**config.mk**
```make
export PLATFORM = ihp-sg13g2
export DESIGN_NAME = dsm_stereo_decimator
export DESIGN_NICKNAME = d
export VERILOG_FILES = /design/src/rtl/dsm_stereo_decimator.sv
export SDC_FILE = /design/constraint.sdc
export NUM_CORES = 1
export LEC_CHECK = 0
export ABC_AREA = 1
export BUFFER_PORTS_ARGS = -buffer_cell sg13g2_buf_4
export CAP_MARGIN = 20
export CORE_MARGIN = 20
export CORE_UTILIZATION = 50
export DETAILED_ROUTE_END_ITERATION = 10
export HOLD_SLACK_MARGIN = 0.12
export PLACE_DENSITY = 0.71
export REMOVE_ABC_BUFFERS = 1
export SYNTH_ARGS = -nofsm -noshare
export SYNTH_HDL_FRONTEND = slang
export SYNTH_SLANG_ARGS = --single-unit
```
**constraint.sdc**
```tcl
create_clock -name clk -period 2.3 [get_ports clk]
set_input_delay 0 -clock clk [delete_from_list [all_inputs] [get_ports clk]]
set_output_delay 0 -clock clk [all_outputs]
set_load 0.1 [all_outputs]
```
**src/rtl/dsm_stereo_decimator.sv**
```systemverilog
// Stereo 1-bit delta-sigma demodulator: per-channel 2nd-order CIC (sinc^2)
// decimator by R = 2^DECIM_LOG2, with a shared rate counter and warm-up gating.
module dsm_stereo_decimator #(
  parameter int DSM_WIDTH  = 12,
  parameter int DECIM_LOG2 = 6
) (
  input  logic                 clk,
  input  logic                 aclr,
  input  logic                 bit_en,
  input  logic                 left_in,
  input  logic                 right_in,
  output logic [DSM_WIDTH-1:0] left_pcm,
  output logic [DSM_WIDTH-1:0] right_pcm,
  output logic                 pcm_valid
);

  localparam int G     = 2*DECIM_LOG2 + 1;
  localparam int SHIFT = 2*DECIM_LOG2 - DSM_WIDTH;

  if (SHIFT < 0) begin : g_param_check
    $error("dsm_stereo_decimator: 2*DECIM_LOG2 must be >= DSM_WIDTH");
  end

  logic [1:0]            din;
  logic [DECIM_LOG2-1:0] rate_cnt;
  logic [1:0]            warm_cnt;
  logic                  tick;

  assign din  = {right_in, left_in};
  assign tick = bit_en && (rate_cnt == '1);

  // G >= DSM_WIDTH+1 always holds, so any bit above the PCM field means overrange.
  function automatic logic [DSM_WIDTH-1:0] scale_sat(input logic [G-1:0] y);
    logic [G-1:0] s;
    s = y >> SHIFT;
    if (|s[G-1:DSM_WIDTH]) return '1;
    return s[DSM_WIDTH-1:0];
  endfunction

  for (genvar ch = 0; ch < 2; ch++) begin : g_ch
    logic [G-1:0]         i1, i2, d1, d2;
    logic [G-1:0]         c1, c2;
    logic [DSM_WIDTH-1:0] pcm_q;

    // Comb section evaluated from pre-edge state; all arithmetic wraps mod 2^G.
    assign c1 = i2 - d1;
    assign c2 = c1 - d2;

    always_ff @(posedge clk or posedge aclr) begin
      if (aclr) begin
        i1    <= '0;
        i2    <= '0;
        d1    <= '0;
        d2    <= '0;
        pcm_q <= '0;
      end else if (bit_en) begin
        i1 <= i1 + G'(din[ch]);
        i2 <= i2 + i1;
        if (tick) begin
          d1    <= i2;
          d2    <= c1;
          pcm_q <= scale_sat(c2);
        end
      end
    end
  end

  assign left_pcm  = g_ch[0].pcm_q;
  assign right_pcm = g_ch[1].pcm_q;

  always_ff @(posedge clk or posedge aclr) begin
    if (aclr) begin
      rate_cnt  <= '0;
      warm_cnt  <= '0;
      pcm_valid <= 1'b0;
    end else begin
      pcm_valid <= tick && (warm_cnt == 2'd3);
      if (bit_en) rate_cnt <= rate_cnt + 1'b1;
      if (tick && (warm_cnt != 2'd3)) warm_cnt <= warm_cnt + 2'd1;
    end
  end

endmodule

```
**ihp-sg13g2_excerpts/config.mk**
```make
# Excerpt of ihp-sg13g2/config.mk
# A value set with ?= is a default, which the design's own settings replace.
export DONT_USE_CELLS += \
sg13g2_lgcp_1 \
sg13g2_sighold \
sg13g2_slgcp_1 \
sg13g2_dfrbp_2
export MIN_ROUTING_LAYER    ?= Metal2
export MAX_ROUTING_LAYER    ?= Metal5
```
**ihp-sg13g2_excerpts/tech.lef**
```lef
# Excerpt of ihp-sg13g2/lef/sg13g2_tech.lef
LAYER Metal2
  TYPE ROUTING ;
  DIRECTION VERTICAL ;
  PITCH 0.48 ;
  WIDTH 0.20 ;
END Metal2
LAYER Metal3
  TYPE ROUTING ;
  DIRECTION HORIZONTAL ;
  PITCH 0.42 ;
  WIDTH 0.20 ;
END Metal3
LAYER Metal4
  TYPE ROUTING ;
  DIRECTION VERTICAL ;
  PITCH 0.48 ;
  WIDTH 0.20 ;
END Metal4
LAYER Metal5
  TYPE ROUTING ;
  DIRECTION HORIZONTAL ;
  PITCH 0.42 ;
  WIDTH 0.20 ;
END Metal5
# Excerpt of ihp-sg13g2/lef/sg13g2_stdcell.lef
SITE CoreSite
  CLASS CORE ;
  SIZE 0.48 BY 3.78 ;
END CoreSite
```
**ihp-sg13g2_excerpts/setRC.tcl**
```tcl
# Excerpt of ihp-sg13g2/setRC.tcl
# Resistance in kohm and capacitance in pF, per um of wire. Final timing uses extracted values instead.
set_layer_rc -layer Metal2 -resistance 2.53519E-03 -capacitance 1.69121E-04
set_layer_rc -layer Metal3 -resistance 1.54329E-03 -capacitance 1.82832E-04
set_layer_rc -layer Metal4 -resistance 6.31424E-04 -capacitance 1.66454E-04
set_layer_rc -layer Metal5 -resistance 6.84051E-04 -capacitance 8.57431E-05
set_wire_rc -signal -resistance 2.07259E-03 -capacitance 1.73072E-04
set_wire_rc -clock -resistance 2.48603E-03 -capacitance 1.44812E-04
```
**ihp-sg13g2_excerpts/cells.lib**
```liberty
/* Excerpt of the cell library that the flow read, with its values unchanged. Cells: for some kinds
   of gate, the type with the most total area after synthesis. It also covers part of the worst
   setup path after synthesis. Delay tables are given for some arcs of that path. Further tables are
   examples, with their first few index points only. Other cells, attributes and tables are omitted.
   */
/* ihp-sg13g2/lib/sg13g2_stdcell_typ_1p20V_25C.lib */
library (sg13g2_stdcell_typ_1p20V_25C) {
  delay_model : table_lookup;
  capacitive_load_unit (1,pf);
  leakage_power_unit : "1pW";
  time_unit : "1ns";
  voltage_unit : "1V";
  nom_temperature : 25;
  nom_voltage : 1.2;
  operating_conditions (sg13g2_stdcell_typ_1p20V_25C) {
    process : 1;
    temperature : 25;
    voltage : 1.2;
  }
  power_lut_template (POWER_7x7ds1) {
    variable_1 : input_transition_time;
    variable_2 : total_output_net_capacitance;
  }
  lu_table_template (TIMING_DELAY_7x7ds1) {
    variable_1 : input_net_transition;
    variable_2 : total_output_net_capacitance;
  }
  power_lut_template (passive_POWER_7x1ds1) {
    variable_1 : input_transition_time;
  }
  cell (sg13g2_dfrbpq_1) {
    area : 48.9888;
    cell_leakage_power : 510.516;
    pin (Q) {
      direction : "output";
      function : "IQ";
    }
    pin (CLK) {
      direction : "input";
      capacitance : 0.00276968;
      internal_power () {
        rise_power (passive_POWER_7x1ds1) {
          index_1 ("0.0186, 0.0966");
          values ( \
            "0.0110468, 0.0106605" \
          );
        }
      }
    }
    pin (D) {
      direction : "input";
      capacitance : 0.00141962;
    }
    pin (RESET_B) {
      direction : "input";
      capacitance : 0.00508666;
    }
    ff (IQ,IQN) {
      clear : "RESET_B'";
      clocked_on : "CLK";
      next_state : "D";
    }
  }
  cell (sg13g2_nand2_1) {
    area : 7.2576;
    cell_leakage_power : 81.2456;
    pin (Y) {
      direction : "output";
      function : "!(A*B)";
      timing () {
        related_pin : "A";
        timing_sense : negative_unate;
        timing_type : combinational;
        cell_fall (TIMING_DELAY_7x7ds1) {
          index_1 ("0.0186, 0.0966, 0.174, 0.3294, 0.6408, 1.263, 2.5074");
          index_2 ("0.001, 0.0234, 0.039, 0.0648, 0.108, 0.18, 0.3");
          values ( \
            "0.0301493, 0.124142, 0.187883, 0.29313, 0.469409, 0.762919, 1.25192", \
            "0.0529312, 0.165599, 0.230177, 0.335584, 0.511926, 0.805905, 1.2946", \
            "0.0657727, 0.201198, 0.27019, 0.377409, 0.55381, 0.84744, 1.33675", \
            "0.083334, 0.257155, 0.338092, 0.455491, 0.636576, 0.930417, 1.41947", \
            "0.108238, 0.339725, 0.442995, 0.58445, 0.789091, 1.09727, 1.58804", \
            "0.142924, 0.458353, 0.594399, 0.778627, 1.03151, 1.38982, 1.91688", \
            "0.191579, 0.617376, 0.80621, 1.05328, 1.38733, 1.84044, 2.47157" \
          );
        }
      }
      internal_power () {
        related_pin : "B";
        rise_power (POWER_7x7ds1) {
          index_1 ("0.0186, 0.0966, 0.174");
          index_2 ("0.001, 0.0234");
          values ( \
            "0.00191815, 0.00206323", \
            "0.00176814, 0.00192937", \
            "0.00188254, 0.00186873" \
          );
        }
      }
    }
    pin (A) {
      direction : "input";
      capacitance : 0.00288593;
    }
    pin (B) {
      direction : "input";
      capacitance : 0.00297812;
    }
  }
  cell (sg13g2_o21ai_1) {
    area : 9.072;
    pin (Y) {
      direction : "output";
      function : "!((A1+A2)*B1)";
      timing () {
        related_pin : "A1";
        timing_sense : negative_unate;
        timing_type : combinational;
        cell_rise (TIMING_DELAY_7x7ds1) {
          index_1 ("0.0186, 0.0966, 0.174, 0.3294, 0.6408, 1.263, 2.5074");
          index_2 ("0.001, 0.0234, 0.039, 0.0648, 0.108, 0.18, 0.3");
          values ( \
            "0.0668415, 0.223627, 0.330984, 0.508018, 0.804765, 1.29807, 2.12143", \
            "0.0953483, 0.256032, 0.363672, 0.540956, 0.837477, 1.33134, 2.15476", \
            "0.113884, 0.283765, 0.391799, 0.569293, 0.86581, 1.36012, 2.18272", \
            "0.14018, 0.334521, 0.447091, 0.626565, 0.923634, 1.41808, 2.24234", \
            "0.177062, 0.419033, 0.545726, 0.737104, 1.04045, 1.5361, 2.35958", \
            "0.230108, 0.545586, 0.69841, 0.92049, 1.25197, 1.76604, 2.59242", \
            "0.311662, 0.729801, 0.929623, 1.20332, 1.59581, 2.17108, 3.04503" \
          );
        }
      }
    }
    pin (A1) {
      direction : "input";
      capacitance : 0.00337155;
    }
    pin (A2) {
      direction : "input";
      capacitance : 0.0033406;
    }
    pin (B1) {
      direction : "input";
      capacitance : 0.00320963;
    }
  }
  cell (sg13g2_xnor2_1) {
    area : 14.5152;
    cell_leakage_power : 194.767;
    pin (Y) {
      direction : "output";
      function : "!(A^B)";
    }
    pin (A) {
      direction : "input";
      capacitance : 0.00562179;
    }
    pin (B) {
      direction : "input";
      capacitance : 0.00508831;
    }
  }
}
```
=== Use of the excerpt's cells after synthesis ===
{| class="wikitable"
|+ Instances and area
! cell !! count !! area of all instances (µm²)
|-
| dfrbpq_1 || 137 || 6711.5
|-
| nand2_1 || 206 || 1495.1
|-
| xnor2_1 || 69 || 1001.5
|-
| o21ai_1 || 44 || 399.2
|-
| types not in the excerpt (25) || 600 || 5314.0
|-
| all cells || 1056 || 14921.3
|}

=== Cell delays on the worst setup path before layout ===
OpenSTA, ideal clock, no wires.

* Kind: reg-to-reg
* Launch clock arrival: 0.0000 ns

{| class="wikitable"
|+ Arcs
! cell !! timing arc !! edge in and out !! input slew (ns) !! load (pF) !! cell delay (ns) !! arrival at the output (ns)
|-
| dfrbpq_1 || CLK -> Q || rise -> rise || 0.0000 || 0.0087 || 0.1698 || 0.1698
|-
| buf_8 || A -> X || rise -> rise || 0.0467 || 0.0248 || 0.0789 || 0.2486
|-
| nor2_2 || A -> Y || rise -> fall || 0.0271 || 0.0061 || 0.0330 || 0.2817
|-
| o21ai_1 || A1 -> Y || fall -> rise || 0.0229 || 0.0057 || 0.1012 || 0.3829
|-
| nand2_2 || A -> Y || rise -> fall || 0.0927 || 0.0083 || 0.0669 || 0.4498
|-
| nand2_2 || A -> Y || fall -> rise || 0.0500 || 0.0088 || 0.0409 || 0.4907
|-
| nand2_2 || A -> Y || rise -> fall || 0.0346 || 0.0112 || 0.0554 || 0.5461
|-
| nand2_2 || A -> Y || fall -> rise || 0.0562 || 0.0086 || 0.0423 || 0.5884
|-
| nand2_2 || A -> Y || rise -> fall || 0.0424 || 0.0140 || 0.0646 || 0.6529
|-
| nand2_2 || A -> Y || fall -> rise || 0.0650 || 0.0115 || 0.0500 || 0.7030
|-
| nand2_2 || A -> Y || rise -> fall || 0.0484 || 0.0085 || 0.0536 || 0.7565
|-
| nand2_1 || A -> Y || fall -> rise || 0.0428 || 0.0057 || 0.0440 || 0.8006
|-
| nand2_2 || A -> Y || rise -> fall || 0.0481 || 0.0112 || 0.0598 || 0.8604
|-
| nand2_2 || A -> Y || fall -> rise || 0.0501 || 0.0058 || 0.0360 || 0.8963
|-
| nand3_1 || A -> Y || rise -> fall || 0.0360 || 0.0113 || 0.1132 || 1.0096
|-
| nand2_2 || A -> Y || fall -> rise || 0.1181 || 0.0058 || 0.0517 || 1.0613
|-
| nand3_1 || A -> Y || rise -> fall || 0.0409 || 0.0083 || 0.0968 || 1.1581
|-
| nand2_1 || A -> Y || fall -> rise || 0.0953 || 0.0029 || 0.0507 || 1.2088
|-
| nand2_1 || A -> Y || rise -> fall || 0.0384 || 0.0051 || 0.0538 || 1.2627
|-
| xnor2_1 || B -> Y || fall -> fall || 0.0444 || 0.0130 || 0.1317 || 1.3944
|-
| xor2_1 || B -> X || fall -> fall || 0.0977 || 0.0029 || 0.1177 || 1.5121
|-
| nand2_1 || B -> Y || fall -> rise || 0.0594 || 0.0060 || 0.0561 || 1.5682
|-
| nand2_2 || B -> Y || rise -> fall || 0.0451 || 0.0145 || 0.0723 || 1.6405
|-
| buf_8 || A -> X || fall -> fall || 0.0580 || 0.0587 || 0.1023 || 1.7428
|-
| a21oi_2 || A1 -> Y || fall -> rise || 0.0384 || 0.0014 || 0.0502 || 1.7930
|}

* Arrival time: 1.7930 ns
* Required time: 2.1762 ns
* Slack: 0.3833 ns

==> out/results.ini <==
[outcome]
status=finished, violations left
failed_checks=max-fanout violations

[synth]
synth.distinct_cells=29
synth_top_area_share_pct=45.0
synth_area_um2=14900
yosysMostFrequentCell=nand2_1
synth_common_cells=nand2_1 (206), dfrbpq_1 (137), nor2_1 (125)
synthMuxAreaShare_pct=0.486
synth_comb_area_leader=simple AND/OR/NAND/NOR gates
synth-xor-area-share_pct=9.73
synth-simple-area-share_pct=27.4
ys.flop_type=dfrbpq_1
ys_seq_area_share_pct=45.0
synth_top_area_cell=dfrbpq_1
avgSynthCellArea_um2=14.1
yosys_warnings=1
synth_area_leaders=dfrbpq_1 (45%), nand2_1 (10%), xnor2_1 (6.7%), nor2_1 (6.1%), a21oi_1 (4.7%)
syn-instance-count=1056
synth.ff_latch_count=137
synth_compound_area_share_pct=10.7

[detailed_routing]
ant_nets=0
drt-total-wl_um=22900
drtIter0Drc=258
drc=0
dr.pass1.iters=4
viasPerCell=5.46
vias=6591
wl_per_cell_um=19.0

[hold_path]
hp-start=right_in
holdPathStages=3
hold_path.class=in -> reg
min_to=g_ch[1].i1[0]

[sta]
drv_fanout=1
finClkSkew_ps=7.91
slew_headroom_pct=88.0
setup_viol=0
worst_slew_pin_slew_ps=302
period_needed_ps=2180
whs_ps=172
finalHoldViolCount=0
rsz0062_at_grt=yes
final_max_slew_viol_count=0
finalCritPeriodShare_pct=94.9
fmaxAchievable_ghz=0.458

[run]
drv_cap=0

[cells_and_area]
nNetsFinal=1205
drive_above_1_share_pct=16.2
antenna_cells=0
areaGrowthSynthToFinish_pct=17.5

[grt]
grt_pass1_vias=6529
antenna_found_initial=0
gr-total-overflow=0
gr-usage-all-layers_pct=6.81
grt_pass1_wl_um=37100
grt_max_degree=17

[cts]
clockBufferDepth=3
cts_tree=built
clock_latency_ps=370
cts_sinks=137
cts-htree-levels=5
clkTransAtPathRegs_ps=20
cts_root_buffer=buf_8
cts_buffers=49

[placement]
place_hpwl_um=16800
numPortBuffers=29
place_congestion=0.470

[floorplanning]
num_io_pins=30
die_x_um=213
dieArea_um2=45300
rows=44
start_util_pct=52.1
core_area_um2=28700
dieHeight_um=213
n_tap_cell=0

[worst_setup_path]
crit_required_ps=2550
r2r_end=g_ch[1].d2[12]
reg2regPathDepth=26
cp_max_fo=4
cp-end-kind=flip-flop
r2r_start=g_ch[1].d1[0]
r2r_slack_ps=120
arrival_ps=2430
worstSetupPathType=reg -> reg
critPathLaunchType=flip-flop

## cells in the final DEF, fill, tap and decap left out
cell	netlist	final
nor2_2	2	9
a22oi_1	9	9
buf_16	0	16
and3_1	2	2
inv_4	0	1
xor2_1	31	31
nand2b_2	0	1
nand2_2	37	53
xnor2_1	69	69
dlygate4sd3_1	0	4
nor2_1	125	118
mux2_1	4	4
a21oi_1	78	70
buf_2	2	2
nand4_1	3	3
nor2b_1	18	16
nand3_1	61	61
inv_1	104	109
nand3b_1	2	2
a21o_1	3	3
nor4_1	1	1
dfrbpq_2	0	8
buf_4	0	29
inv_2	1	4
nand2b_1	31	30
a21oi_2	24	32
dfrbpq_1	137	129
and2_1	3	3
nand2_1	206	190
buf_1	38	100
o21ai_1	44	44
nor2b_2	1	3
nor3_1	4	4
buf_8	6	37
or2_1	10	10
## timing repair
| action | CTS | global route |
|---|---|---|
| hold buffers | 4 | 0 |
| gates resized for setup | 0 | 56 |
| endpoints found under the setup margin | 0 | 27 |
| endpoints found under the hold margin | 26 | 0 |
| setup buffers | 0 | 44 |
## state kept, by name, indices dropped and copies added (netlist names)
register,cells
g_ch.d1,26
g_ch.d2,26
g_ch.i1,26
g_ch.i2,26
left_pcm,12
pcm_valid,1
rate_cnt,6
right_pcm,12
warm_cnt,2
## per-layer routing
| metal | wire length, um | vias up | global-route usage [%] |
|---|---|---|---|
| Metal1 | - | 3733 | - |
| Metal2 | 12800 | 2812 | 16.7 |
| Metal3 | 9840 | 46 | 11.2 |
| Metal4 | 309 | 0 | 0 |
| Metal5 | 0 | - | 0 |
## logic make-up after synthesis
family	count (synthesis)
muxes	4
and+or+nand+nor	506
AOI/OAI and AO/OA	158
xor gates and xnor gates	100
DFF	137
buffers and inverters	151
## cell type report
| type | instances | area [um^2] |
|---|---|---|
| Clock inverter | 9 | 49.0 |
| Sequential cell | 137 | 6730 |
| Timing Repair Buffer | 139 | 1320 |
| Inverter | 105 | 584 |
| Fill cell | 1493 | 11100 |
| Clock buffer | 49 | 1500 |
| Multi-Input combinational cell | 768 | 7340 |
## metrics by stage
| stage | instance area (um^2) | setup slack [ps] | std cells | setup TNS, ps | utilization [%] |
|---|---|---|---|---|---|
| floorplan | 14500 | -2220 | 1010 | -154520 | - |
| global route | 17500 | -111 | 1207 | -1650 | 61.2 |
| global placement | 15400 | 96.9 | 1101 | 0 | 53.6 |
| CTS | 17000 | 17.9 | 1163 | 0 | 59.3 |
| finish | 17500 | 118 | 1207 | 0 | 61.2 |
| detailed placement | 15400 | 30.7 | 1101 | 0 | 53.6 |
## worst max-delay path by stage
| stage | start | to | slack [ps] | depth (start not counted) |
|---|---|---|---|---|
| 6_report | g_ch[1].d1[0] | g_ch[1].d2[12] | 120 | 26 |
| 5_1_grt | g_ch[1].i2[1] | right_pcm[5] | -110 | 25 |
| 4_1_cts | g_ch[1].i2[1] | right_pcm[0] | 20 | 24 |
| 3_5_place_dp | g_ch[1].i2[1] | right_pcm[0] | 30 | 24 |
| 3_3_place_gp | g_ch[1].i2[1] | right_pcm[0] | 100 | 23 |
| 2_1_floorplan | rate_cnt[0] | left_pcm[3] | -2220 | 8 |
## critical path, cell delays in order (launching register included)
cell	delay, ps
dfrbpq_2	190
inv_2	40
nor2_2	40
o21ai_1	100
nand2_2	80
nand2_2	50
nand2_2	70
nand2_2	50
nand2_2	70
nand2_2	60
nand2_2	70
nand2_2	40
nand2_2	80
nand2_2	40
nand3_1	120
nand2_2	60
nand3_1	110
nand2_1	70
nand2_2	50
xnor2_1	140
buf_1	110
buf_1	70
buf_1	70
buf_1	70
buf_1	60
buf_1	70
mux2_1	90
Power is left out: the tool's default activity adds up to more than one toggle a clock period on the data nets, which glitch-free logic cannot reach.
